The PDK used here is IHP SG13G2 with a modified .lib file: the timing, capacitance and power values were changed, while the .lef, .gds and wire RC files are unchanged. All results below are for the modified .lib, and differ from what the original PDK gives.

[src/rtl/arb_pkg.sv]
// Shared types and constants for the two-requester shared-port arbiter.
// ARB_PERF_CNT_EN (optional) enables the grant-cycle counters that use PERF_CNT_W.
package arb_pkg;

    typedef enum logic [1:0] {
        IDLE   = 2'b00,
        GRANT0 = 2'b01,
        GRANT1 = 2'b10
    } arb_state_e;

    localparam int PERF_CNT_W = 16;

endpackage

[src/rtl/mux_2_1.sv]
// Two-input operand multiplexer; select=0 passes in1, select=1 passes in2.
module mux_2_1 #(
    parameter int width = 1
) (
    input  logic             select,
    input  logic [width-1:0] in1,
    input  logic [width-1:0] in2,
    output logic [width-1:0] out
);

    assign out = select ? in2 : in1;

endmodule

[src/rtl/shared_port_arbiter.sv]
// Round-robin arbiter for two producers sharing one port, with a registered operand stage.
// Define ARB_PERF_CNT_EN to build the cnt0/cnt1 grant-cycle counter ports.
module shared_port_arbiter
    import arb_pkg::*;
#(
    parameter int WIDTH    = 5,
    parameter int MAX_HOLD = 4
) (
    input  logic             clk,
    input  logic             rst_n,
    input  logic             req0,
    input  logic             req1,
    input  logic [WIDTH-1:0] data0,
    input  logic [WIDTH-1:0] data1,
    output logic             gnt0,
    output logic             gnt1,
    output logic             select,
    output logic [WIDTH-1:0] out_data,
    output logic             out_valid
`ifdef ARB_PERF_CNT_EN
    ,
    output logic [PERF_CNT_W-1:0] cnt0,
    output logic [PERF_CNT_W-1:0] cnt1
`endif
);

    localparam int                HOLD_W    = (MAX_HOLD > 1) ? $clog2(MAX_HOLD) : 1;
    localparam logic [HOLD_W-1:0] HOLD_LAST = HOLD_W'(MAX_HOLD - 1);

    arb_state_e        state_q, state_d;
    logic [HOLD_W-1:0] hold_q, hold_d;
    logic              last_q, last_d;
    logic              select_q, select_d;
    logic [WIDTH-1:0]  out_data_q, out_data_d;
    logic              out_valid_q, out_valid_d;
    logic [WIDTH-1:0]  mux_out;
    logic              hold_expired;
    logic              granted;

    mux_2_1 #(.width(WIDTH)) u_mux (
        .select (select_q),
        .in1    (data0),
        .in2    (data1),
        .out    (mux_out)
    );

    assign gnt0      = (state_q == GRANT0);
    assign gnt1      = (state_q == GRANT1);
    assign granted   = gnt0 | gnt1;
    assign select    = select_q;
    assign out_data  = out_data_q;
    assign out_valid = out_valid_q;

    always_ff @(posedge clk or negedge rst_n) begin
        if (!rst_n) begin
            state_q     <= IDLE;
            hold_q      <= '0;
            last_q      <= 1'b1;
            select_q    <= 1'b0;
            out_data_q  <= '0;
            out_valid_q <= 1'b0;
        end else begin
            state_q     <= state_d;
            hold_q      <= hold_d;
            last_q      <= last_d;
            select_q    <= select_d;
            out_data_q  <= out_data_d;
            out_valid_q <= out_valid_d;
        end
    end

    always_comb begin
        state_d      = state_q;
        hold_expired = (hold_q == HOLD_LAST);

        unique case (state_q)
            IDLE: begin
                if (req0 && req1)  state_d = last_q ? GRANT0 : GRANT1;
                else if (req0)     state_d = GRANT0;
                else if (req1)     state_d = GRANT1;
            end
            // Hold expiry only forces a hand-over when the other side is waiting.
            GRANT0: begin
                if (req0 && !(hold_expired && req1)) state_d = GRANT0;
                else if (req1)                       state_d = GRANT1;
                else                                 state_d = IDLE;
            end
            GRANT1: begin
                if (req1 && !(hold_expired && req0)) state_d = GRANT1;
                else if (req0)                       state_d = GRANT0;
                else                                 state_d = IDLE;
            end
            default: state_d = IDLE;
        endcase

        hold_d = hold_q;
        if (state_d != state_q) begin
            hold_d = '0;
        end else if (state_q != IDLE && !hold_expired) begin
            hold_d = hold_q + 1'b1;
        end

        last_d   = last_q;
        select_d = select_q;
        if (state_d == GRANT0) begin
            last_d   = 1'b0;
            select_d = 1'b0;
        end else if (state_d == GRANT1) begin
            last_d   = 1'b1;
            select_d = 1'b1;
        end

        out_valid_d = granted;
        out_data_d  = granted ? mux_out : out_data_q;
    end

`ifdef ARB_PERF_CNT_EN
    logic [PERF_CNT_W-1:0] cnt0_q, cnt1_q;

    always_ff @(posedge clk or negedge rst_n) begin
        if (!rst_n) begin
            cnt0_q <= '0;
            cnt1_q <= '0;
        end else begin
            if (gnt0 && cnt0_q != '1) cnt0_q <= cnt0_q + 1'b1;
            if (gnt1 && cnt1_q != '1) cnt1_q <= cnt1_q + 1'b1;
        end
    end

    assign cnt0 = cnt0_q;
    assign cnt1 = cnt1_q;
`endif

endmodule

[config.mk]
export PLATFORM = ihp-sg13g2
export DESIGN_NAME = shared_port_arbiter
export DESIGN_NICKNAME = d
export VERILOG_FILES = /design/src/rtl/arb_pkg.sv /design/src/rtl/mux_2_1.sv /design/src/rtl/shared_port_arbiter.sv
export SDC_FILE = /design/constraint.sdc
export NUM_CORES = 1
export LEC_CHECK = 0
export ABC_AREA = 1
export BUFFER_PORTS_ARGS = -buffer_cell sg13g2_buf_2
export CAP_MARGIN = 10
export CORE_AREA = 22 22 85 88
export DETAILED_ROUTE_END_ITERATION = 10
export DIE_AREA = 0 0 107 110
export GPL_ROUTABILITY_DRIVEN = 0
export LIB_FILES = /design/modified/sg13g2_stdcell_typ_1p20V_25C.lib
export PLACE_DENSITY_LB_ADDON = 0.1
export SYNTH_ARGS = -nofsm -noshare
export SYNTH_HDL_FRONTEND = slang
export SYNTH_SLANG_ARGS = --single-unit
[constraint.sdc]
create_clock -name clk -period 1.36 [get_ports clk]
set_input_delay 0 -clock clk [delete_from_list [all_inputs] [get_ports clk]]
set_output_delay 0 -clock clk [all_outputs]
set_load 0.005 [all_outputs]
[ihp-sg13g2_excerpts/config.mk]
# Some lines of ihp-sg13g2/config.mk
# The design's config.mk overrides what is set with ?=.
export DONT_USE_CELLS += \
sg13g2_lgcp_1 \
sg13g2_sighold \
sg13g2_slgcp_1 \
sg13g2_dfrbp_2
export MIN_ROUTING_LAYER    ?= Metal2
export MAX_ROUTING_LAYER    ?= Metal5
[ihp-sg13g2_excerpts/tech.lef]
# Some lines of ihp-sg13g2/lef/sg13g2_tech.lef
LAYER Metal2
  TYPE ROUTING ;
  DIRECTION VERTICAL ;
  PITCH 0.48 ;
  WIDTH 0.20 ;
END Metal2
LAYER Metal3
  TYPE ROUTING ;
  DIRECTION HORIZONTAL ;
  PITCH 0.42 ;
  WIDTH 0.20 ;
END Metal3
LAYER Metal4
  TYPE ROUTING ;
  DIRECTION VERTICAL ;
  PITCH 0.48 ;
  WIDTH 0.20 ;
END Metal4
LAYER Metal5
  TYPE ROUTING ;
  DIRECTION HORIZONTAL ;
  PITCH 0.42 ;
  WIDTH 0.20 ;
END Metal5
# Some lines of ihp-sg13g2/lef/sg13g2_stdcell.lef
SITE CoreSite
  CLASS CORE ;
  SIZE 0.48 BY 3.78 ;
END CoreSite
[ihp-sg13g2_excerpts/setRC.tcl]
# Some lines of ihp-sg13g2/setRC.tcl
# Resistance in kohm and capacitance in pF, per um of wire. Final timing uses extracted values instead.
set_layer_rc -layer Metal2 -resistance 2.53519E-03 -capacitance 1.69121E-04
set_layer_rc -layer Metal3 -resistance 1.54329E-03 -capacitance 1.82832E-04
set_layer_rc -layer Metal4 -resistance 6.31424E-04 -capacitance 1.66454E-04
set_layer_rc -layer Metal5 -resistance 6.84051E-04 -capacitance 8.57431E-05
set_wire_rc -signal -resistance 2.07259E-03 -capacitance 1.73072E-04
set_wire_rc -clock -resistance 2.48603E-03 -capacitance 1.44812E-04
[ihp-sg13g2_excerpts/modified/cells.lib]
/* modified .lib (not the original values) */
/* Excerpt of the modified library that the flow read. Cells: for some kinds of gate, the type with
   the most total area after synthesis of the first run. It also covers part of the worst setup path
   after synthesis of the first run. Delay tables are given for some arcs of that path, cut to the
   rows and columns near its slews and loads. The other tables are samples, cut to their first index
   points. Everything else is left out. */
/* /design/modified/sg13g2_stdcell_typ_1p20V_25C.lib (modified) */
library (sg13g2_stdcell_typ_1p20V_25C) {
  delay_model : table_lookup;
  capacitive_load_unit (1,pf);
  leakage_power_unit : "1pW";
  time_unit : "1ns";
  voltage_unit : "1V";
  input_threshold_pct_fall : 50;
  input_threshold_pct_rise : 50;
  nom_voltage : 1.2;
  output_threshold_pct_fall : 50;
  output_threshold_pct_rise : 50;
  slew_lower_threshold_pct_fall : 20;
  slew_lower_threshold_pct_rise : 20;
  slew_upper_threshold_pct_fall : 80;
  slew_upper_threshold_pct_rise : 80;
  power_lut_template (POWER_7x7ds1) {
    variable_1 : input_transition_time;
    variable_2 : total_output_net_capacitance;
  }
  lu_table_template (TIMING_DELAY_7x7ds1) {
    variable_1 : input_net_transition;
    variable_2 : total_output_net_capacitance;
  }
  power_lut_template (passive_POWER_7x1ds1) {
    variable_1 : input_transition_time;
  }
  cell (sg13g2_a21oi_1) {
    area : 9.072;
    cell_leakage_power : 101.885;
    pin (Y) {
      direction : "output";
      function : "!((A1*A2)+B1)";
      timing () {
        related_pin : "A1";
        timing_sense : negative_unate;
        timing_type : combinational;
        cell_fall (TIMING_DELAY_7x7ds1) {
          index_1 ("0.0186, 0.0966");
          index_2 ("0.001, 0.0234, 0.039");
          values ( \
            "0.0315898, 0.107422, 0.158642", \
            "0.0549061, 0.14103, 0.192713" \
          );
        }
      }
    }
    pin (A1) {
      direction : "input";
      capacitance : 0.00286322;
      rise_capacitance : 0.00283662;
      fall_capacitance : 0.00288982;
    }
    pin (A2) {
      direction : "input";
      capacitance : 0.00289702;
      rise_capacitance : 0.00294103;
      fall_capacitance : 0.002853;
    }
    pin (B1) {
      direction : "input";
      capacitance : 0.00273438;
      rise_capacitance : 0.00280136;
      fall_capacitance : 0.0026674;
    }
  }
  cell (sg13g2_buf_1) {
    area : 7.2576;
    cell_leakage_power : 118.039;
    pin (X) {
      direction : "output";
      function : "A";
      timing () {
        related_pin : "A";
        timing_sense : positive_unate;
        timing_type : combinational;
        cell_rise (TIMING_DELAY_7x7ds1) {
          index_1 ("0.0186, 0.0966");
          index_2 ("0.001, 0.0234, 0.039");
          values ( \
            "0.0318086, 0.0738016, 0.10169", \
            "0.0531036, 0.0955059, 0.12344" \
          );
        }
      }
    }
    pin (A) {
      direction : "input";
      capacitance : 0.00194652;
      rise_capacitance : 0.00197175;
      fall_capacitance : 0.00192128;
    }
  }
  cell (sg13g2_dfrbpq_1) {
    area : 48.9888;
    cell_leakage_power : 331.835;
    pin (Q) {
      direction : "output";
      function : "IQ";
      timing () {
        related_pin : "CLK";
        timing_sense : non_unate;
        timing_type : rising_edge;
        cell_rise (TIMING_DELAY_7x7ds1) {
          index_1 ("0.0186, 0.0966");
          index_2 ("0.001, 0.0234");
          values ( \
            "0.186011, 0.263652", \
            "0.230721, 0.309045" \
          );
        }
      }
    }
    pin (CLK) {
      direction : "input";
      capacitance : 0.00216035;
      rise_capacitance : 0.00231609;
      fall_capacitance : 0.00197865;
      internal_power () {
        rise_power (passive_POWER_7x1ds1) {
          index_1 ("0.0186, 0.0966");
          values ( \
            "0.00817463, 0.00788877" \
          );
        }
      }
    }
    pin (D) {
      direction : "input";
      capacitance : 0.0011073;
      rise_capacitance : 0.00109943;
      fall_capacitance : 0.00111518;
    }
    pin (RESET_B) {
      direction : "input";
      capacitance : 0.00396759;
      rise_capacitance : 0.00397534;
      fall_capacitance : 0.00396114;
    }
    ff (IQ,IQN) {
      clear : "RESET_B'";
      clocked_on : "CLK";
      next_state : "D";
    }
  }
  cell (sg13g2_inv_1) {
    area : 5.4432;
    cell_leakage_power : 54.8128;
    pin (Y) {
      direction : "output";
      function : "!(A)";
      timing () {
        related_pin : "A";
        timing_sense : negative_unate;
        timing_type : combinational;
        cell_rise (TIMING_DELAY_7x7ds1) {
          index_1 ("0.0186, 0.0966");
          index_2 ("0.001, 0.0234, 0.039");
          values ( \
            "0.0183026, 0.0755582, 0.114042", \
            "0.0354517, 0.113367, 0.153384" \
          );
        }
      }
    }
    pin (A) {
      direction : "input";
      capacitance : 0.00243733;
      rise_capacitance : 0.00248132;
      fall_capacitance : 0.00239335;
    }
  }
  cell (sg13g2_nand2_1) {
    area : 7.2576;
    cell_leakage_power : 60.9342;
    pin (Y) {
      direction : "output";
      function : "!(A*B)";
      internal_power () {
        related_pin : "B";
        rise_power (POWER_7x7ds1) {
          index_1 ("0.0186, 0.0966, 0.174");
          index_2 ("0.001, 0.0234");
          values ( \
            "0.00180306, 0.00193944", \
            "0.00166205, 0.00181361", \
            "0.00176959, 0.00175661" \
          );
        }
      }
    }
    pin (A) {
      direction : "input";
      capacitance : 0.00291479;
      rise_capacitance : 0.00295692;
      fall_capacitance : 0.00287266;
    }
    pin (B) {
      direction : "input";
      capacitance : 0.0030079;
      rise_capacitance : 0.00312699;
      fall_capacitance : 0.0028888;
    }
  }
  cell (sg13g2_nand2_2) {
    area : 10.8864;
    pin (Y) {
      direction : "output";
      function : "!(A*B)";
      timing () {
        related_pin : "A";
        timing_sense : negative_unate;
        timing_type : combinational;
        cell_fall (TIMING_DELAY_7x7ds1) {
          index_1 ("0.0186, 0.0966");
          index_2 ("0.001, 0.0468, 0.078");
          values ( \
            "0.0288694, 0.133626, 0.202784", \
            "0.0506108, 0.17668, 0.246679" \
          );
        }
      }
    }
    pin (A) {
      direction : "input";
      capacitance : 0.00564754;
      rise_capacitance : 0.00574106;
      fall_capacitance : 0.00555402;
    }
    pin (B) {
      direction : "input";
      capacitance : 0.00577026;
      rise_capacitance : 0.00601183;
      fall_capacitance : 0.00552869;
    }
  }
  cell (sg13g2_nor2_2) {
    area : 10.8864;
    cell_leakage_power : 207.326;
    pin (Y) {
      direction : "output";
      function : "!(A+B)";
      timing () {
        related_pin : "A";
        timing_sense : negative_unate;
        timing_type : combinational;
        cell_rise (TIMING_DELAY_7x7ds1) {
          index_1 ("0.0186, 0.0966, 0.174");
          index_2 ("0.001, 0.0234");
          values ( \
            "0.044122, 0.118947", \
            "0.0702555, 0.153326", \
            "0.0835412, 0.180018" \
          );
        }
      }
    }
    pin (A) {
      direction : "input";
      capacitance : 0.00568725;
      rise_capacitance : 0.00564245;
      fall_capacitance : 0.00573206;
    }
    pin (B) {
      direction : "input";
      capacitance : 0.00549223;
      rise_capacitance : 0.0056361;
      fall_capacitance : 0.00534836;
    }
  }
  cell (sg13g2_o21ai_1) {
    area : 9.072;
    cell_leakage_power : 164.632;
    pin (Y) {
      direction : "output";
      function : "!((A1+A2)*B1)";
      timing () {
        related_pin : "A2";
        timing_sense : negative_unate;
        timing_type : combinational;
        cell_rise (TIMING_DELAY_7x7ds1) {
          index_1 ("0.0186, 0.0966");
          index_2 ("0.001, 0.0234");
          values ( \
            "0.0456174, 0.168764", \
            "0.06856, 0.196554" \
          );
        }
      }
      internal_power () {
        related_pin : "B1";
        rise_power (POWER_7x7ds1) {
          index_1 ("0.0186, 0.0966");
          index_2 ("0.001, 0.0234");
          values ( \
            "0.00139817, 0.00182217", \
            "0.00127155, 0.00162731" \
          );
        }
      }
    }
    pin (A1) {
      direction : "input";
      capacitance : 0.00350641;
      rise_capacitance : 0.00360275;
      fall_capacitance : 0.00341008;
    }
    pin (A2) {
      direction : "input";
      capacitance : 0.00347422;
      rise_capacitance : 0.00366864;
      fall_capacitance : 0.00327981;
    }
    pin (B1) {
      direction : "input";
      capacitance : 0.00333802;
      rise_capacitance : 0.0034316;
      fall_capacitance : 0.00324443;
    }
  }
}
Results with the modified .lib:
* Word level (Yosys, flattened, before mapping) *
Index checks and enable logic that the tools add are counted.

storage, ports and cells
  flip-flop bits (word level) = 12
  input bits = 14
  output and inout port bits = 9

operators by class
  add/subtract/negate cells = 1
  eq/ne operators = 6
  mux-type cells = 14
  bitwise gates (word level) = 1
  reductions and logical operators = 13

operator list
  operator               number
  $mux W2                9
  $eq A2 B2 Y1 const B   3
  $logic_and A1 B1 Y1    6
  $pmux W2 S3            1
  $reduce_bool A2 Y1     3
  $mux W5                1
  $eq A2 B1 Y1 const B   2
  $logic_not A1 Y1       3
  $mux W1                3
  $add A2 B1 Y2 const B  1
  $logic_not A2 Y1       1
  $ne A2 B2 Y1           1
  $or A1 B1 Y1           1

* Depth between registers and ports, before layout *
Gate-level depths: netlist of the first run.

  depth after elaboration = 9
  mapped depth = 8

* By module *
Synthesis of the first run repeated with hierarchy kept, for this count alone.

second synthesis, totals
  cells, all modules = 70
  area total of the unflattened synthesis = 1199.3 µm²

by module, submodules not included
  module               times used  cells an instance  area an instance (µm²)
  shared_port_arbiter  1           54                 1032.4
  mux_2_1              1           16                 166.9

* Worst setup path after synthesis of the first run *
No wires, ideal clock.

  path kind = register to register
  start = register hold_q[0]
  end = register select_q (netlist: select)
  library setup time = 0.141 ns
  data arrival time = 0.631 ns
  setup slack = 0.588 ns
  stages on the path, launching flop included = 7
  clock period less this slack = 0.772 ns
  path through = dfrbpq_1 > nand2_2 > o21ai_1 > nand2b_1 > nand2_2 > inv_1 > a21oi_1

on the way
  word-level cells in the longest chain between the ends = 8

RTL lines
  element                                        RTL line                                                RTL
  start, declared                                shared_port_arbiter.sv:31                               logic [HOLD_W-1:0] hold_q, hold_d;
  start signal, assigned                         shared_port_arbiter.sv:64                               hold_q <= hold_d;
  $eq A2 B2 Y1 (*)                               shared_port_arbiter.sv:74                               hold_expired = (hold_q == HOLD_LAST);
  $logic_and A1 B1 Y1 (on tied branches)         shared_port_arbiter.sv:89, shared_port_arbiter.sv:84
  $logic_not A1 Y1 (on tied branches)            shared_port_arbiter.sv:89, shared_port_arbiter.sv:84
  $logic_and A1 B1 Y1 (on tied branches)         shared_port_arbiter.sv:89, shared_port_arbiter.sv:84
  $mux W2 (on tied branches)                     shared_port_arbiter.sv:89, shared_port_arbiter.sv:84
  $pmux W2 S3 (*)                                shared_port_arbiter.sv:76                               unique case (state_q)
  via state_d[1]                                 shared_port_arbiter.sv:30                               arb_state_e state_q, state_d;
  $eq A2 B1 Y1 or $eq A2 B2 Y1 (tied branches)   shared_port_arbiter.sv:105, shared_port_arbiter.sv:108
  $mux W1 or $reduce_bool A2 Y1 (tied branches)  -
  end signal, assigned                           shared_port_arbiter.sv:66                               select_q <= select_d;
  end, declared                                  shared_port_arbiter.sv:33                               logic select_q, select_d;

Mark *: on every way through the listed nets, which the timed path passes. The rest lies on a longest branch.
A chain may end at the register's enable or synchronous reset.

* Worst setup path after layout of the first run *
  start = register state_q[1]
  end = register out_data_q[3] (netlist: out_data[3])

on the way
  word-level cells in the longest chain between the ends = 2

RTL lines
  element                                       RTL line                                              RTL
  start, declared                               shared_port_arbiter.sv:30
  start signal, assigned                        shared_port_arbiter.sv:63                             state_q <= state_d;
  $eq A2 B1 Y1 or $eq A2 B2 Y1 (tied branches)  shared_port_arbiter.sv:47, shared_port_arbiter.sv:48
  $or A1 B1 Y1 (*)                              shared_port_arbiter.sv:49                             assign granted = gnt0 | gnt1;
  end signal, assigned                          shared_port_arbiter.sv:67                             out_data_q <= out_data_d;
  end, declared                                 shared_port_arbiter.sv:34                             logic [WIDTH-1:0] out_data_q, out_data_d;

Every way passes the cells marked *; elsewhere a longest branch is shown, timed or not.

* Cells and area after synthesis of the first run, for the excerpt's cell types *
instances and area
  cell                          number  total area (µm²)
  dfrbpq_1                      12      587.9
  o21ai_1                       16      145.2
  nand2_1                       11      79.8
  inv_1                         14      76.2
  a21oi_1                       4       36.3
  nand2_2                       3       32.7
  nor2_2                        2       21.8
  buf_1                         2       14.5
  types not in the excerpt (5)  14      134.3
  total                         78      1128.6

* Worst setup path after synthesis of the first run, arc by arc *
No wires, ideal clock.

launch
  path kind = register to register
  clock arrival at the launching flip-flop = 0.0000 ns

arcs
  cell      pins    transitions  input slew (ns)  fanout  output load (pF)  cell delay (ns)
  dfrbpq_1  CLK->Q  rise->rise   0.0000           4       0.0154            0.2253
  nand2_2   A->Y    rise->fall   0.0863           3       0.0094            0.0705
  o21ai_1   A2->Y   fall->rise   0.0539           3       0.0114            0.1144
  nand2b_1  A_N->Y  rise->rise   0.1172           1       0.0057            0.1092
  nand2_2   A->Y    rise->fall   0.0461           3       0.0068            0.0507
  inv_1     A->Y    fall->rise   0.0391           1       0.0028            0.0280
  a21oi_1   A1->Y   rise->fall   0.0215           1       0.0011            0.0328

end of the path
  data arrival time = 0.6309 ns
  required time = 1.2186 ns
  setup slack = 0.5877 ns

Results with the modified .lib:
==> metrics.yaml, run 1 <==
clkTransAtPathRegs_ps: 30
postCtsSetupRepairBufs: 0
placed_area_um2: 1340
ys_ff_latch: 12
synthCells: 78
grtUsageTotal_pct: 2.66
num_vias: 536
tns_ps: 0
dr.pass1.iters: 4
ys_seq_area_share_pct: 52.1
slew_headroom_pct: 89.9
ys_warn_count: 1
layout.nets: 121
drv_fanout: 0
postRouteAntennaNets: 0
htreeDepth: 1
areaGrowthSynthToFinish_pct: 21.4
yosys-top-cells-area: "dfrbpq_1, o21ai_1, nand2_1"
grt_pass1_vias: 534
layout-drive-gt1-share_pct: 30.5
pin_count: 23
setup_viol: 0
crit_arrival_ps: 870
min_period_ps: 920
grt-busiest-layer: "Metal2"
synth_top_area_share_pct: 52.1
die-area_um2: 11800
criticalPathCategory: "register to register"
hold_viol_final: 0
stdcell_area_um2: 1370
die_w_um: 107
metal4_usage_pct: 0
synth_nets: 92
antenna_found_initial: 0
powerDensity_nw_per_um2: 848
cts_buffers: 3
rows: 17
port_buffers: 22
multi_input_area_um2: 450
vdd_ir_drop_max_mv: 2.88
fin_ws_ps: 440
final_core_util_pct: 33.9
grt_pass1_wl_mm: 3.22
diodes: 0
regArea_um2: 588
cts_tree: "done"
cp-start-kind: "register"
drv_slew: 0
yosysUniqueCellTypes: 13
skew_ps: 3.37
end_kind: "register"
drtIter0Drc: 23
route.detailed.drc: 0
grt-ovfl-total: 0
use_metal2_pct: 6.74
core_um2: 4040
yosys.area.top_type: "dfrbpq_1"
clockBufferDepth: 2
use_metal3_pct: 4.17
syn_area_um2: 1130
hpwl_mm: 1.81
tapCellCount: 0
max_clock_freq_ghz: 1.09
hold_path.class: "input port to register"
ctsResizeCount: 0
p_leak_nw: 194
clock_latency_ps: 100
hold_buffers: 0
r2r_slack_ps: 440
drv_cap: 0
fill_cells: 287
place_ws_ps: 460
wl_per_cell_um: 20.2
clock_sinks: 12
rsz0062_at_grt: "false"
period_share_pct: 67.6
ctsRootBufferMaster: "buf_2"
die_height_um: 110
path_max_fanout: 7
grt_max_degree: 9
required_ps: 1310
worstMarginPinSlew_ps: 253
wirelength_mm: 2.12
post_drt_via_cell_ratio: 5.10
avgSynthCellArea_um2: 14.5
status: "finished, final reports clean"
initial_utilization_pct: 27.9
-- logic make-up (layout without fill, tap and decap cells) --
logic type	after synthesis	after routing	share of synthesized area (%)
and+or+nand+nor	28	28	21.2
DFF	12	12	52.1
AOI/OAI and AO/OA	22	22	18.6
buffers and inverters	16	43	8.04
-- path summary, 6_finish.rpt --
path	start	to	depth (start not counted)
worst max-delay path	state_q[1]$_DFF_PN0_	out_data[3]$_DFFE_PN0P_	5
worst min-delay path	data0[4]	out_data[4]$_DFFE_PN0P_	3
worst max register to register	state_q[1]$_DFF_PN0_	out_data[3]$_DFFE_PN0P_	5
worst min register to register	out_data[2]$_DFFE_PN0P_	out_data[2]$_DFFE_PN0P_	2
max in group asynchronous	rst_n	out_valid$_DFF_PN0_	2
min in group asynchronous	rst_n	select$_DFFE_PN0P_	1
-- cell usage in the layout, fill, tap and decap left out --
cell,n
nand2_1,11
nand2b_1,7
a21oi_2,2
nor2_1,2
nand2_2,3
buf_2,25
inv_1,14
nand3_1,1
dfrbpq_1,12
nor3_1,2
o21ai_1,16
nor2_2,2
a21oi_1,4
buf_1,4
-- critical path, cell delays in order (launching register included) --
cell and delay, ps:
dfrbpq_1 270, nor2_2 100, nor2_1 230, buf_1 100, nand2_1 50, o21ai_1 30
-- layout make-up --
type	instances	area share (%)
multi-input combinational	50	32.8
inverter	14	5.56
sequential	12	42.9
clock buffer	3	1.99
timing repair buffer	26	16.7
-- cells in the mapped netlist --
master	n
o21ai_1	16
inv_1	14
dfrbpq_1	12
nand2_1	11
nand2b_1	7
a21oi_1	4
nand2_2	3
a21oi_2	2
buf_1	2
nor2_1	2
nor2_2	2
nor3_1	2
nand3_1	1
-- per-stage QoR --
stage          instances  power (mW)  hold slack [ps]
2_1_floorplan         78       0.861              115
3_3_place_gp         102        1.08              186
3_5_place_dp         102        1.08              183
4_1_cts              105        1.18             79.7
5_1_grt              105        1.27             77.8
6_report             105        1.16             82.6
-- registers in the layout, summed over array words and instances (netlist names) --
signal	count
select	1
last_q	1
hold_q	2
out_data	5
out_valid	1
state_q	2
-- power breakdown --
group          switching, mW  internal, mW
clock                 0.0525        0.0530
combinational          0.254         0.202
sequential            0.0697         0.531
-- layer usage --
layer / vias to the layer above / wire length [um]
Metal1: 310 / -
Metal2: 223 / 1290
Metal3: 3 / 830
Metal4: 0 / 2
Metal5: - / 0
Power figures use the tool's default switching activity.
==> run 2: changes to the inputs <==
==> constraint.sdc (replaced) <==
create_clock -name clk -period 0.8 [get_ports clk]
set_input_delay 0 -clock clk [delete_from_list [all_inputs] [get_ports clk]]
set_output_delay 0 -clock clk [all_outputs]
set_load 0.005 [all_outputs]
Results with the modified .lib:
==> run 2 against run 1 <==
Effect of this change: the flow now finishes with violations (setup timing); worst hold slack worse by 2.1 ps; first-iteration DRC count is 17% higher; maximum frequency is 14% higher; register-to-register slack worse by 450 ps; non-clock buffer count is 15 higher; critical path depth is 2 higher; sequential power is 68% higher; wire length is 9.8% higher; design area is 12% higher; combinational power is 120% higher.
==> metrics.yaml, run 2 (synthesis results as in run 1) <==
hold_path.class: "input port to register"  # unchanged
pin_count: 23  # unchanged
rows: 17  # unchanged
wirelength_mm: 2.33  # was 2.12 mm
wl_metal3_um: 875  # was 830 um
grt_max_degree: 9  # unchanged
hold_path_startpoint: "data0[4]"  # unchanged
hold_viol_final: 0  # unchanged
fin_ws_ps: -9.93  # was 440 ps
min_period_ps: 810  # was 920 ps
power.switching_mw: 0.721  # was 0.376 mW
layout_commonest_cell: "buf_2"  # unchanged
status: "finished with violations"  # was finished, final reports clean
clockBufferDepth: 2  # unchanged
die_height_um: 110  # unchanged
die-area_um2: 11800  # unchanged
criticalPathCategory: "register to register"  # unchanged
swShare_pct: 32.9  # was 32.4%
max_clock_freq_ghz: 1.23  # was 1.09 GHz
required_ps: 740  # was 1310 ps
drv_cap: 0  # unchanged
power_mw: 2.19  # was 1.16 mW
placed_area_um2: 1400  # was 1340 um2
intPower_mw: 1.47  # was 0.786 mW
pwr-share-clk_pct: 8.2  # was 9.1%
dr.pass1.iters: 2  # was 4
areaGrowthSynthToFinish_pct: 35.4  # was 21.4%
pwr-share-comb_pct: 45.6  # was 39.2%
grt_pass1_wl_mm: 3.51  # was 3.22 mm
rsz0062_at_grt: "true"  # was false
largest_register_ffs: 5  # unchanged
violations: "setup timing"
wl_per_cell_um: 19.4  # was 20.2 um
num_vias: 582  # was 536
hpwl_mm: 1.91  # was 1.81 mm
clkTransAtPathRegs_ps: 30  # about the same
tapCellCount: 0  # unchanged
core_um2: 4040  # unchanged
initial_utilization_pct: 27.9  # unchanged
skew_ps: 0.273  # was 3.37 ps
p_leak_nw: 182  # was 194 nW
r2r_end: "hold_q[1]$_DFFE_PN0P_"  # was out_data[3]$_DFFE_PN0P_
cts_buffers: 3  # unchanged
multi_input_area_um2: 481  # was 450 um2
powerDensity_nw_per_um2: 1440  # was 848 nW/um2
pwr-share-seq_pct: 46.2  # was 51.7%
route.detailed.drc: 0  # unchanged
r2r_start: "hold_q[0]$_DFFE_PN0P_"  # was state_q[1]$_DFF_PN0_
path_max_fanout: 3  # was 7
grt_pass1_vias: 593  # was 534
period_share_pct: 101  # was 67.6%
reg2regPathDepth: 7  # was 5
layout-drive-gt1-share_pct: 40.0  # was 30.5%
ctsRootBufferMaster: "buf_2"  # unchanged
clock_latency_ps: 90  # was 100 ps
vdd_ir_drop_max_mv: 6.59  # was 2.88 mV
grt-ovfl-total: 0  # unchanged
drv_fanout: 0  # unchanged
post_drt_via_cell_ratio: 4.85  # was 5.10
drv_slew: 0  # unchanged
regArea_um2: 595  # was 588 um2
setup_viol: 3  # was 0
cp-start-kind: "register"  # unchanged
end_kind: "register"  # unchanged
fill_cells: 294  # was 287
die_w_um: 107  # unchanged
drt-metal2-wl_mm: 1.46  # was 1.29 mm
r2r_slack_ps: -10  # was 440 ps
min_to: "out_data[4]$_DFFE_PN0P_"  # unchanged
crit_arrival_ps: 750  # was 870 ps
hold_buffers: 0  # unchanged
routed-wl-metal4_um: 0  # was 2 um
stdcell_area_um2: 1530  # was 1370 um2
worstHoldPathCells: 3  # unchanged
postRouteAntennaNets: 0  # unchanged
diodes: 0  # unchanged
cts_tree: "done"  # unchanged
drtIter0Drc: 27  # was 23
port_buffers: 22  # unchanged
htreeDepth: 1  # unchanged
grtUsageTotal_pct: 2.82  # was 2.66%
clock_sinks: 12  # unchanged
layout.nets: 136  # was 121
antenna_found_initial: 0  # unchanged
final_cell_mix: "buf_2, o21ai_1, buf_1"  # was buf_2, o21ai_1, inv_1
worstMarginPinSlew_ps: 121  # was 253 ps
slew_headroom_pct: 95.2  # was 89.9%
run 2: cell count changes in the layout (fill, tap and decap cells not counted), moves of 4 or more:
| cell | delta |
|---|---|
| buf_2 | +4 |
| buf_1 | +11 |
| dfrbpq_2 | +4 |
| dfrbpq_1 | -4 |
run 2: how the worst max path moves through the flow:
stage                                     start                     to  slack, ps  depth (start not counted)
after detailed placement   state_q[0]$_DFF_PN0_  hold_q[1]$_DFFE_PN0P_        -30                          6
after floorplan           hold_q[0]$_DFFE_PN0P_     select$_DFFE_PN0P_         30                          6
after global placement     state_q[0]$_DFF_PN0_  hold_q[1]$_DFFE_PN0P_        -40                          6
after CTS                 hold_q[1]$_DFFE_PN0P_  hold_q[1]$_DFFE_PN0P_        0.8                          6
final                     hold_q[0]$_DFFE_PN0P_  hold_q[1]$_DFFE_PN0P_        -10                          7
after global routing      hold_q[0]$_DFFE_PN0P_  hold_q[0]$_DFFE_PN0P_        -70                          7
run 2: layer usage:
layer / up-vias / share of wire [%] / global-route usage, %
Metal3: 0 / 38 / 4.33
Metal2: 241 / 62 / 7.27
Metal4: 0 / 0 / 0
Metal5: - / 0 / 0
Metal1: 341 / - / -
run 2: metrics by stage:
step	std cells	TNS, ps	worst slack [ps]	hold slack (ps)	util, %
after detailed placement	110	-60.7	-30.9	181	34.7
final	120	-18.6	-9.93	80.5	37.8
after floorplan	78	0	27.7	115	-
after CTS	113	0	0.825	74.9	35.7
after global placement	110	-79.8	-35.6	179	34.7
after global routing	120	-421	-66.5	76.3	37.8
run 2: worst max-delay path, cell delays in order (launching register included):
cell	delay (ps)
dfrbpq_2	220
nand2_2	50
buf_1	50
o21ai_1	50
buf_2	60
a21oi_2	70
nand2_2	80
nor3_2	90
run 2: power groups by stage:
stage	sequential (mW)	combinational, mW	clock [mW]
2_1_floorplan	1.00	0.459	0
3_3_place_gp	1.01	0.890	0
3_5_place_dp	1.01	0.884	0
4_1_cts	1.02	0.899	0.187
5_1_grt	1.04	1.14	0.209
6_report	1.01	0.999	0.180
run 2: layout make-up:
cell class / instances / share of cell area [%]
flip-flops and latches: 12 / 39.0
multi-input cells: 50 / 31.5
repair buffers: 41 / 22.6
inverters: 14 / 5.23
clock buffers: 3 / 1.78
run 2: timing repair:
item / in CTS / in global routing
setup buffers: 0 / 7
gates resized for setup: 5 / 10
pin swaps: 0 / 7
setup endpoints to repair: 4 / 9
